==> src/rtl/lc3_fetch_prefetch.sv <==
// LC3 fetch stage: owns the PC, issues imem reads and buffers {instr, npc} in a
// DEPTH-entry circular prefetch queue. LC3_FETCH_PERF_CNT_EN adds fetch/flush counters.

module lc3_fetch_prefetch_entry (
  input  logic        clock,
  input  logic        reset,
  input  logic        we,
  input  logic [15:0] wr_instr,
  input  logic [15:0] wr_npc,
  output logic [15:0] instr,
  output logic [15:0] npc
);
  logic [15:0] instr_d, instr_q;
  logic [15:0] npc_d, npc_q;

  always_comb begin
    instr_d = instr_q;
    npc_d   = npc_q;
    if (we) begin
      instr_d = wr_instr;
      npc_d   = wr_npc;
    end
  end

  always_ff @(posedge clock) begin
    if (reset) begin
      instr_q <= '0;
      npc_q   <= '0;
    end else begin
      instr_q <= instr_d;
      npc_q   <= npc_d;
    end
  end

  assign instr = instr_q;
  assign npc   = npc_q;
endmodule

module lc3_fetch_prefetch #(
  parameter int          DEPTH    = 2,
  parameter logic [15:0] RESET_PC = 16'h3000
) (
  input  logic        clock,
  input  logic        reset,
  input  logic        enable_updatePC,
  input  logic        br_taken,
  input  logic [15:0] taddr,
  output logic [15:0] imem_addr,
  output logic        imem_rd,
  input  logic [15:0] imem_dout,
  output logic        dec_valid,
  output logic [15:0] dec_instr,
  output logic [15:0] dec_npc,
  input  logic        dec_ready
`ifdef LC3_FETCH_PERF_CNT_EN
  ,
  output logic [15:0] fetch_count,
  output logic [15:0] flush_count
`endif
);
  localparam int PW = (DEPTH > 1) ? $clog2(DEPTH) : 1;
  localparam int OW = PW + 1;
  localparam int CW = OW + 1;

  logic [15:0]   pc_d, pc_q;
  logic [PW-1:0] head_d, head_q, tail_d, tail_q;
  logic [OW-1:0] occ_d, occ_q;
  logic          inflight_d, inflight_q;
  logic [15:0]   inflight_addr_d, inflight_addr_q;

  logic          push, pop, issue;
  logic [CW-1:0] used, limit;

  logic [DEPTH-1:0]       ent_we;
  logic [DEPTH-1:0][15:0] ent_instr;
  logic [DEPTH-1:0][15:0] ent_npc;

  assign dec_valid = (occ_q != '0);
  assign dec_instr = ent_instr[head_q];
  assign dec_npc   = ent_npc[head_q];
  assign imem_addr = pc_q;
  assign imem_rd   = issue;

  always_comb begin
    pop   = dec_valid & dec_ready;
    // Credit: queued + in-flight entries, less this cycle's pop, must leave room.
    used  = CW'(occ_q) + CW'(inflight_q);
    limit = CW'(DEPTH) + CW'(pop);
    issue = ~reset & enable_updatePC & ~br_taken & (used < limit);
    // A response arriving during a redirect belongs to the old stream.
    push  = ~reset & inflight_q & ~br_taken;

    pc_d            = pc_q;
    inflight_d      = issue;
    inflight_addr_d = inflight_addr_q;
    head_d          = head_q;
    tail_d          = tail_q;
    occ_d           = occ_q;

    if (br_taken) pc_d = taddr;
    else if (issue) pc_d = pc_q + 16'd1;

    if (issue) inflight_addr_d = pc_q;

    if (br_taken) begin
      head_d = '0;
      tail_d = '0;
      occ_d  = '0;
    end else begin
      if (push) tail_d = tail_q + PW'(1);
      if (pop)  head_d = head_q + PW'(1);
      occ_d = occ_q + OW'(push) - OW'(pop);
    end
  end

  always_ff @(posedge clock) begin
    if (reset) begin
      pc_q            <= RESET_PC;
      head_q          <= '0;
      tail_q          <= '0;
      occ_q           <= '0;
      inflight_q      <= 1'b0;
      inflight_addr_q <= '0;
    end else begin
      pc_q            <= pc_d;
      head_q          <= head_d;
      tail_q          <= tail_d;
      occ_q           <= occ_d;
      inflight_q      <= inflight_d;
      inflight_addr_q <= inflight_addr_d;
    end
  end

  for (genvar g = 0; g < DEPTH; g++) begin : g_ent
    assign ent_we[g] = push & (tail_q == PW'(g));
    lc3_fetch_prefetch_entry u_ent (
      .clock    (clock),
      .reset    (reset),
      .we       (ent_we[g]),
      .wr_instr (imem_dout),
      .wr_npc   (inflight_addr_q + 16'd1),
      .instr    (ent_instr[g]),
      .npc      (ent_npc[g])
    );
  end

`ifdef LC3_FETCH_PERF_CNT_EN
  logic [15:0] fetch_cnt_d, fetch_cnt_q;
  logic [15:0] flush_cnt_d, flush_cnt_q;

  always_comb begin
    fetch_cnt_d = fetch_cnt_q + {15'd0, pop};
    flush_cnt_d = flush_cnt_q + {15'd0, br_taken};
  end

  always_ff @(posedge clock) begin
    if (reset) begin
      fetch_cnt_q <= '0;
      flush_cnt_q <= '0;
    end else begin
      fetch_cnt_q <= fetch_cnt_d;
      flush_cnt_q <= flush_cnt_d;
    end
  end

  assign fetch_count = fetch_cnt_q;
  assign flush_count = flush_cnt_q;
`endif
endmodule

==> config.mk <==
export PLATFORM = asap7
export DESIGN_NAME = lc3_fetch_prefetch
export DESIGN_NICKNAME = d
export VERILOG_FILES = /design/src/rtl/lc3_fetch_prefetch.sv
export SDC_FILE = /design/constraint.sdc
export NUM_CORES = 1
export LEC_CHECK = 0
export BUFFER_PORTS_ARGS = -buffer_cell BUFx2_ASAP7_75t_R
export CORE_MARGIN = 1.2
export CORE_UTILIZATION = 40
export CORNER = TC
export CTS_CLUSTER_SIZE = 14
export DETAILED_ROUTE_END_ITERATION = 16
export MAX_ROUTING_LAYER = M5
export PLACE_DENSITY = 0.62
export SKIP_CTS_REPAIR_TIMING = 1
export SLEW_MARGIN = 30
export SYNTH_ARGS = -nofsm -noshare
export SYNTH_HDL_FRONTEND = slang
export SYNTH_SLANG_ARGS = --single-unit
==> constraint.sdc <==
# times in ps, capacitances in fF
create_clock -name clock -period 470 [get_ports clock]
set_clock_uncertainty 10 [all_clocks]
set_input_delay 94 -clock clock [delete_from_list [all_inputs] [get_ports clock]]
set_output_delay 94 -clock clock [all_outputs]
set_load 1 [all_outputs]
==> results_dict.tcl, run 1 <==
set metrics [dict create \
    status "complete, no violations" \
    mostFrequentLayoutCells "DFFHQNx1_ASAP7_75t_R, BUFx2_ASAP7_75t_R, NAND2x1_ASAP7_75t_R, INVx1_ASAP7_75t_R, OA211x2_ASAP7_75t_R" \
    place_congestion 0.566 \
    diodes 0 \
    number_of_distinct_library_cells_after_synthesis 34 \
    die-width_um 15.9 \
    synthCells 573 \
    maxSlewViolCount 0 \
    yosys.area_share.xor_xnor 0.0378 \
    first_pass_detailed_route_iteration_total 4 \
    cp-start-kind "flop" \
    cts_max_path_buffers 2 \
    area_enclosed_by_the_die_boundary_sq_um 252 \
    floorplan.core_area_sq_um 177 \
    number_of_design_rule_violations_left_after_detail_routing 0 \
    synth.yosys.warnings 1 \
    synth_comb_area_leader "compound AO/OA/AOI/OAI gates" \
    first_iteration_detailed_routing_drc_count 162 \
    cell_area_after_synthesis_sq_um 72.5 \
    power_density_nw_per_um2 5550 \
    final_common_cell "DFFHQNx1_ASAP7_75t_R" \
    tritoncts_clock_tree "done" \
    detail_route.wl_per_cell_um 1.93 \
    vdd.ir_drop.worst_uv 1630 \
    clock-sinks 101 \
    nNetsFinal 675 \
    dp_hpwl_um 999 \
    required_ps 366 \
    fin_cells 740 \
    synth_ff_type "DFFHQNx1_ASAP7_75t_R" \
    post-route-util 0.458 \
    final_critical_path_setup_slack_ps 51.5 \
    library_cell_occupying_the_most_area_in_the_post_synthesis_netlist "DFFHQNx1_ASAP7_75t_R" \
    globalRouteOverflowTotal 0 \
    arrival_ps 314 \
    critPathCaptureType "output pin" \
    area_growth_syn_to_layout_pct 11.8 \
    synth_top_cell_area_share 0.406 \
    layout-drive-gt1-share 0.445 \
    layout_worst_path_cycle_share 0.890 \
    synth_simple_gate_area_frac 0.232 \
    yosys-top-cells-area "DFFHQNx1_ASAP7_75t_R, OA211x2_ASAP7_75t_R, NAND2x1_ASAP7_75t_R, OA21x2_ASAP7_75t_R, INVx1_ASAP7_75t_R" \
    timing.max_cap.violations 0 \
    dp.cells 725 \
    slew_headroom 0.480 \
    total_non_filler_cell_area_in_the_finished_layout_sq_um 81.1 \
    num_rows 49 \
    grt_setup_unrepaired "false" \
    synth-compound-area-share 0.238 \
    numCtsBuffers 9 \
    postSynthNetCount 610 \
    total_leakage_power_nw 79.3 \
    finalPower_mw 0.450 \
    routed-via-count 5101 \
    detail_route.vias_per_cell 6.89 \
    grt_first_pass_wirelength_um 2320 \
    chipHeight_um 15.9 \
    arithmetic_cell_share_of_the_synthesized_area_counting_full_adders_half_adders_and_majority_gates 0 \
    setup.worst_path.class "reg2out" \
    finalCriticalPeriod_ps 418 \
    initial_core_util 0.409 \
    i_o_pins 87 \
    async_flop_share 0 \
    timing.hold.ws_ps 34.4 \
    clk_pin_slew_ps 28 \
    globalRouteTotalUtil 0.0928 \
    ctsRootBufferMaster "BUFx4_ASAP7_75t_R" \
    max_clock_freq_ghz 2.39 \
    setup_viol 0 \
    antenna_violating_nets_post_route 0 \
    numPortBuffers 86 \
    clk_latency_ps 65 \
    first_global_vias 4821 \
    h-tree-depth 3 \
    syn_area_per_cell_sq_um 0.127 \
    crit_fanout 43 \
    setup_tns_ps 0 \
    synth_seq_cells 101 \
    route.final.wire_length_um 1430 \
    worst-r2r-setup-slack_ps 135 \
    ys_seq_area_frac 0.406 \
    maximum_number_of_pins_on_one_net_before_global_route_repair 51 \
    max_slew.worst_pin.slew_ps 166 \
    final-hold-violation-count 0 \
    timing.hold.worst.class "in2reg" \
    worst_slack_at_placement_ps 94.2 \
    area_post_placement_sq_um 79.6 \
]
[layer usage]
metal | track usage | wire (um) | vias to the layer above
M5 | 0.0244 | 59 | 0
M4 | 0.0200 | 104 | 55
M6 | - | 0 | 0
M1 | - | - | 2060
M3 | 0.131 | 643 | 243
M7 | - | 0 | -
M2 | 0.174 | 619 | 2743
[cells in the mapped netlist (8+ instances only)]
| master | n |
|---|---|
| OA21x2_ASAP7_75t_R | 44 |
| OR4x1_ASAP7_75t_R | 8 |
| AND2x2_ASAP7_75t_R | 13 |
| DFFHQNx1_ASAP7_75t_R | 101 |
| BUFx2_ASAP7_75t_R | 41 |
| INVx1_ASAP7_75t_R | 71 |
| OA211x2_ASAP7_75t_R | 65 |
| AO21x1_ASAP7_75t_R | 14 |
| OAI21x1_ASAP7_75t_R | 11 |
| NOR2x1_ASAP7_75t_R | 12 |
| AO32x1_ASAP7_75t_R | 10 |
| OR2x2_ASAP7_75t_R | 26 |
| NAND2x1_ASAP7_75t_R | 83 |
| XOR2x2_ASAP7_75t_R | 9 |
| OR3x1_ASAP7_75t_R | 24 |
[power breakdown]
part | switching [mW] | internal (mW)
clock network | 0.0828 | 0.0509
logic | 0.0228 | 0.0252
registers | 0.00800 | 0.261
[worst max-delay path: stages (launching register included)]
cell and delay, ps:
DFFHQNx2_ASAP7_75t_R 110, BUFx10_ASAP7_75t_R 56, NAND2x1_ASAP7_75t_R 24, OA21x2_ASAP7_75t_R 26, BUFx2_ASAP7_75t_R 20
[flip-flops by register name (all words and copies together) (netlist names)]
signal             cells
inflight_addr_q       16
tail_q                 1
g_ent.u_ent.npc       32
inflight_q             1
occ_q                  2
imem_addr             16
head_q                 1
g_ent.u_ent.instr     32
[layout make-up]
| type | instances | area (sq um) |
|---|---|---|
| Fill cell | 919 | 96.1 |
| Tap cell | 98 | 2.86 |
| Multi-Input combinational cell | 358 | 36.8 |
| Clock inverter | 3 | 0.248 |
| Clock buffer | 12 | 1.27 |
| Inverter | 72 | 3.18 |
| Timing Repair Buffer | 96 | 7.26 |
| Sequential cell | 101 | 29.5 |
[path summary, 6_finish.rpt]
path / startpoint / to / cells after the start
max reg2reg: occ_q[0] / imem_addr[5] / 7
max: head_q / dec_npc[6] / 4
min reg2reg: g_ent[1].u_ent.npc[14] / g_ent[1].u_ent.npc[14] / 2
min: taddr[6] / imem_addr[6] / 2
[logic make-up (layout without fill, tap and decap cells)]
group / after synthesis / count (layout)
and+or+nand+nor: 186 / 186
AOI/OAI and AO/OA: 155 / 155
buffers and inverters: 114 / 183
DFF: 101 / 101
xor gates and xnor gates: 17 / 17
Power figures use the tool's default switching activity.
==> run 2, diff against run 1 <==
--- a/config.mk
+++ b/config.mk
@@ -5,6 +5,7 @@
 export SDC_FILE = /design/constraint.sdc
 export NUM_CORES = 1
 export LEC_CHECK = 0
+export ABC_AREA = 1
 export BUFFER_PORTS_ARGS = -buffer_cell BUFx2_ASAP7_75t_R
 export CORE_MARGIN = 1.2
 export CORE_UTILIZATION = 40
==> results_dict.tcl, run 2 <==
set metrics [dict create \
    detail_route.vias_per_cell 6.63 \
    clock-sinks 101 \
    setup.worst_path.class "reg2out" \
    rr_endpoint "g_ent[1].u_ent.instr[13]" \
    diodes 0 \
    routed-via-count 5089 \
    crit_start "head_q" \
    maximum_number_of_pins_on_one_net_before_global_route_repair 54 \
    vdd.ir_drop.worst_uv 1700 \
    nNetsFinal 699 \
    grt_first_pass_wirelength_um 2330 \
    final_common_cell "DFFHQNx1_ASAP7_75t_R" \
    final-hold-violation-count 0 \
    required_ps 366 \
    place_congestion 0.547 \
    m4_wire_len_um 96 \
    floorplan.core_area_sq_um 187 \
    numPortBuffers 86 \
    route.final.wire_length_um 1450 \
    layout_worst_path_cycle_share 0.843 \
    numCtsBuffers 9 \
    synth_seq_cells 101 \
    detail_route.wirelength.m2_um 632 \
    cp_cell_sequence "BUFx3 > NOR2x1 > AO21x1 > BUFx2" \
    max_clock_freq_ghz 2.52 \
    crit_cells 4 \
    cpLargestDelayFamily "buffers and inverters" \
    timing.hold.worst.class "in2reg" \
    synth_comb_area_leader "compound AO/OA/AOI/OAI gates" \
    worst_path_bufs_invs 2 \
    cts_max_path_buffers 2 \
    library_cell_occupying_the_most_area_in_the_post_synthesis_netlist "DFFHQNx1_ASAP7_75t_R" \
    dp_hpwl_um 1040 \
    wl_m3_um 662 \
    chipHeight_um 16.3 \
    timing.reg2reg.worst_path_depth 6 \
    initial_core_util 0.412 \
    cell_area_after_synthesis_sq_um 76.9 \
    worst_stage_delay_on_the_critical_path_ps 77 \
    setup_tns_ps 0 \
    mostFrequentLayoutCells "DFFHQNx1_ASAP7_75t_R, BUFx2_ASAP7_75t_R, AOI21x1_ASAP7_75t_R, NOR2x1_ASAP7_75t_R, AO21x1_ASAP7_75t_R" \
    detail_route.wl_per_cell_um 1.89 \
    highest_layer "M5" \
    arithmetic_cell_share_of_the_synthesized_area_counting_full_adders_half_adders_and_majority_gates 0 \
    netlist_top_cells_count "DFFHQNx1_ASAP7_75t_R, AOI21x1_ASAP7_75t_R, AO21x1_ASAP7_75t_R, NOR2x1_ASAP7_75t_R, NAND2x1_ASAP7_75t_R" \
    layout-drive-gt1-share 0.346 \
    arrival_ps 292 \
    cp-start-kind "flop" \
    total_leakage_power_nw 78.0 \
    synthCells 597 \
    globalRouteTotalUtil 0.0882 \
    synth_ff_type "DFFHQNx1_ASAP7_75t_R" \
    critical-path-slowest-cell "BUFx3_ASAP7_75t_R" \
    slew_headroom 0.502 \
    grt_setup_unrepaired "false" \
    ys_seq_area_frac 0.383 \
    synth_top_cell_area_share 0.383 \
    synth_simple_gate_area_frac 0.196 \
    die-width_um 16.3 \
    area_enclosed_by_the_die_boundary_sq_um 265 \
    clk_latency_ps 68 \
    clk_pin_slew_ps 31 \
    ctsRootBufferMaster "BUFx4_ASAP7_75t_R" \
    post-route-util 0.457 \
    yosys.area_share.xor_xnor 0.0354 \
    yosysMostFrequentCell "DFFHQNx1_ASAP7_75t_R" \
    timing.max_cap.violations 0 \
    postSynthNetCount 634 \
    status "complete, no violations" \
    h-tree-depth 3 \
    critPathCaptureType "output pin" \
    syn_area_per_cell_sq_um 0.129 \
    async_flop_share 0 \
    timing.rr.start "inflight_q" \
    i_o_pins 87 \
    first_global_vias 4852 \
    first_pass_detailed_route_iteration_total 3 \
    yosys-top-cells-area "DFFHQNx1_ASAP7_75t_R, AOI21x1_ASAP7_75t_R, AO21x1_ASAP7_75t_R, NOR2x1_ASAP7_75t_R, OA21x2_ASAP7_75t_R" \
    worst-r2r-setup-slack_ps 137 \
    max_slew.worst_pin.slew_ps 159 \
    filler_cell_count 914 \
    maxSlewViolCount 0 \
    finalCriticalPeriod_ps 396 \
    globalRouteOverflowTotal 0 \
    setup.worst_path.end "dec_instr[12]" \
    first_iteration_detailed_routing_drc_count 92 \
    synth.yosys.warnings 1 \
    antenna_violating_nets_post_route 0 \
    area_growth_syn_to_layout_pct 10.9 \
    power_density_nw_per_um2 5810 \
    crit_fanout 53 \
    num_rows 50 \
    number_of_distinct_library_cells_after_synthesis 30 \
    synth-compound-area-share 0.309 \
    setup_viol 0 \
    number_of_design_rule_violations_left_after_detail_routing 0 \
    tritoncts_clock_tree "done" \
]
==> run 2: cell types whose count changed after synthesis, sizes merged, moves of 7 or more <==
cell / delta
OA211: -47
NAND2: -29
AO32: -10
OR3: -19
AOI21: +72
INV: -19
AO21: +49
OR4: -9
OR2: -26
NOR2: +57
AND2: +11
OA21: +7
==> run 2: metal layers <==
| metal | track usage | vias to the layer above |
|---|---|---|
| M2 | 0.160 | 2729 |
| M7 | - | - |
| M1 | - | 2098 |
| M5 | 0.0259 | 0 |
| M6 | - | 0 |
| M4 | 0.0193 | 48 |
| M3 | 0.127 | 214 |
==> run 2: power breakdown <==
part           total (mW)  switching, mW  internal [mW]
combinational      0.0563         0.0300         0.0262
sequential          0.269        0.00823          0.261
clock               0.170         0.0877         0.0823
==> run 2: worst min path at each step <==
stage / start / end / slack, ps / depth (start not counted)
finish: taddr[4] / imem_addr[4] / 34 / 3
global route: taddr[4] / imem_addr[4] / 29 / 3
CTS: taddr[14] / imem_addr[14] / 32 / 3
detailed placement: g_ent[0].u_ent.npc[2] / g_ent[0].u_ent.npc[2] / 44 / 1
global placement: g_ent[0].u_ent.npc[2] / g_ent[0].u_ent.npc[2] / 43 / 1
floorplan: g_ent[0].u_ent.npc[2] / g_ent[0].u_ent.npc[2] / 41 / 1
==> run 2: stage by stage <==
step	hold WS (ps)	worst slack (ps)	cells	instance area, sq um	power [mW]
after CTS	31.7	68.0	767	85.3	0.498
after detailed placement	43.6	43.5	751	83.2	0.337
after floorplan	41.4	163	597	76.9	0.323
after global routing	28.6	57.6	767	85.3	0.509
final	33.6	73.9	767	85.3	0.495
after global placement	42.9	47.5	751	83.2	0.337
==> run 2: kinds of logic after synthesis <==
logic type | count (synthesis)
compound gates | 225
xor+xnor | 17
buf+inv | 91
flops | 101
simple gates | 163
==> run 2: worst min-delay path: cells and delay by family <==
kind,cells,cell delay [ps]
AOI/OAI and AO/OA,2,19
buffers and inverters,1,16
==> run 2: area by class of cell <==
class	count	area, sq um	area share
multi-input cells	405	41.6	0.487
flip-flops and latches	101	29.5	0.345
repair buffers	92	6.79	0.0796
well taps	100	2.92	0.0342
inverters	53	2.41	0.0282
clock buffers	14	1.95	0.0229
clock inverters	2	0.219	0.00256
==> run 3, diff against run 2 <==
--- a/config.mk
+++ b/config.mk
@@ -5,7 +5,7 @@
 export SDC_FILE = /design/constraint.sdc
 export NUM_CORES = 1
 export LEC_CHECK = 0
-export ABC_AREA = 1
+export ABC_AREA = 0
 export BUFFER_PORTS_ARGS = -buffer_cell BUFx2_ASAP7_75t_R
 export CORE_MARGIN = 1.2
 export CORE_UTILIZATION = 40
@@ -13,7 +13,7 @@
 export CTS_CLUSTER_SIZE = 14
 export DETAILED_ROUTE_END_ITERATION = 16
 export MAX_ROUTING_LAYER = M5
-export PLACE_DENSITY = 0.62
+export PLACE_DENSITY = 0.64
 export SKIP_CTS_REPAIR_TIMING = 1
 export SLEW_MARGIN = 30
 export SYNTH_ARGS = -nofsm -noshare
==> constraint.sdc (replaced) <==
# times in ps, capacitances in fF
create_clock -name clock -period 360 [get_ports clock]
set_clock_uncertainty 10 [all_clocks]
set_input_delay 72 -clock clock [delete_from_list [all_inputs] [get_ports clock]]
set_output_delay 72 -clock clock [all_outputs]
set_load 1 [all_outputs]
==> results_dict.tcl, run 3 (synthesis gave the netlist of run 1 again) <==
set metrics [dict create \
    power_density_nw_per_um2 7440 \
    final_critical_path_setup_slack_ps 13.8 \
    first_global_vias 4856 \
    timing.hold.worst.start "taddr[0]" \
    clock-sinks 101 \
    swShare 0.242 \
    first_iteration_detailed_routing_drc_count 154 \
    cpLargestDelayFamily "buffers and inverters" \
    setup.worst_path.class "reg2out" \
    clk_pin_slew_ps 27 \
    mostFrequentLayoutCells "DFFHQNx1_ASAP7_75t_R, BUFx2_ASAP7_75t_R, NAND2x1_ASAP7_75t_R, INVx1_ASAP7_75t_R, OA211x2_ASAP7_75t_R" \
    area_growth_syn_to_layout_pct 13.7 \
    m4_wire_len_um 101 \
    post-route-util 0.465 \
    maxSlewViolCount 0 \
    required_ps 278 \
    detail_route.vias_per_cell 6.78 \
    finalCriticalPeriod_ps 346 \
    h-tree-depth 3 \
    globalRouteOverflowTotal 0 \
    grt_first_pass_wirelength_um 2250 \
    area_post_placement_sq_um 80.4 \
    power.clock.fraction 0.323 \
    status "complete, no violations" \
    p_seq_frac 0.571 \
    slew_headroom 0.675 \
    critical-path-slowest-cell "DFFHQNx1_ASAP7_75t_R" \
    highest_layer "M5" \
    timing.max_cap.violations 0 \
    maximum_number_of_pins_on_one_net_before_global_route_repair 65 \
    ctsRootBufferMaster "BUFx4_ASAP7_75t_R" \
    initial_core_util 0.409 \
    cp_cell_sequence "BUFx3 > AO31x2 > NAND2x2 > INVx3 > BUFx3 > BUFx2" \
    grt_setup_unrepaired "false" \
    arrival_ps 264 \
    nNetsFinal 682 \
    worst_stage_delay_on_the_critical_path_ps 58 \
    die-width_um 15.9 \
    routed-via-count 5075 \
    worst_slack_at_placement_ps 41.1 \
    total_leakage_power_nw 82.0 \
    crit_fanout 12 \
    timing.hold.worst.class "in2reg" \
    i_o_pins 87 \
    critPathCaptureType "output pin" \
    total_non_filler_cell_area_in_the_finished_layout_sq_um 82.4 \
    setup_viol 0 \
    clk_latency_ps 66 \
    cp_common_cell "BUFx3_ASAP7_75t_R" \
    crit_start "inflight_q" \
    tritoncts_clock_tree "done" \
    diodes 0 \
    cts_max_path_buffers 2 \
    worst_path_bufs_invs 4 \
    chipHeight_um 15.9 \
    p_int_mw 0.465 \
    place_congestion 0.591 \
    route.final.wire_length_um 1410 \
    num_rows 49 \
    final-hold-violation-count 0 \
    layout-drive-gt1-share 0.454 \
    max_slew.worst_pin.slew_ps 104 \
    dp_hpwl_um 1010 \
    detail_route.wl_per_cell_um 1.88 \
    antenna_violating_nets_post_route 0 \
    finalPower_mw 0.613 \
    wl_m3_um 642 \
    vdd.ir_drop.worst_uv 2060 \
    power_frac_comb 0.106 \
    timing.rr.start "inflight_addr_q[2]" \
    numPortBuffers 86 \
    detail_route.wirelength.m2_um 603 \
    max_clock_freq_ghz 2.89 \
    number_of_design_rule_violations_left_after_detail_routing 0 \
    first_pass_detailed_route_iteration_total 4 \
    layout_worst_path_cycle_share 0.962 \
    p_sw_mw 0.148 \
    final_common_cell "DFFHQNx1_ASAP7_75t_R" \
    area_enclosed_by_the_die_boundary_sq_um 252 \
    numCtsBuffers 9 \
    floorplan.core_area_sq_um 177 \
    globalRouteTotalUtil 0.0898 \
    filler_cell_count 952 \
    cp-start-kind "flop" \
]
run 3: cell types whose count changed in the layout (fill, tap and decap cells not counted), sizes merged, moves of 26 or more:
| cell | previous run | this run |
|---|---|---|
| AOI21 | 74 | 2 |
| NOR2 | 69 | 12 |
| AO21 | 65 | 16 |
| OA211 | 18 | 65 |
| NAND2 | 55 | 84 |
| OR2 | 1 | 27 |
run 3: path summary, 6_finish.rpt:
| path | endpoint | slack [ps] | cells past startpoint |
|---|---|---|---|
| max | imem_rd | 14 | 6 |
| min | imem_addr[0] | 13 | 2 |
| min reg2reg | g_ent[1].u_ent.npc[12] | 54 | 2 |
| max reg2reg | g_ent[1].u_ent.npc[15] | 50 | 5 |
run 3: through the flow:
| step | cells | hold WS, ps | TNS, ps |
|---|---|---|---|
| after floorplan | 573 | 51.3 | 0 |
| final | 748 | 13.0 | 0 |
| after detailed placement | 732 | 54.3 | 0 |
| after global placement | 732 | 53.1 | 0 |
| after CTS | 748 | 9.64 | -2.40 |
| after global routing | 748 | 6.86 | 0 |
run 3: routing by layer:
| layer | GRT usage | vias to the layer above |
|---|---|---|
| M5 | 0.0223 | 0 |
| M3 | 0.132 | 234 |
| M1 | - | 2077 |
| M2 | 0.161 | 2714 |
| M7 | - | - |
| M4 | 0.0214 | 50 |
| M6 | - | 0 |
run 3: power by group through the flow:
stage	registers, mW	logic [mW]	clock network (mW)
3_3_place_gp	0.364	0.0647	0
3_5_place_dp	0.365	0.0651	0
5_1_grt	0.351	0.0688	0.211
2_1_floorplan	0.363	0.0459	0
6_report	0.350	0.0649	0.198
4_1_cts	0.350	0.0653	0.202
run 3: area by class of cell:
class	instances	area, sq um	share of cell area
repair buffers	103	8.22	0.0998
inverters	72	3.19	0.0387
clock inverters	2	0.146	0.00177
flip-flops and latches	101	29.5	0.358
well taps	98	2.86	0.0347
multi-input cells	358	36.8	0.446
clock buffers	14	1.74	0.0210
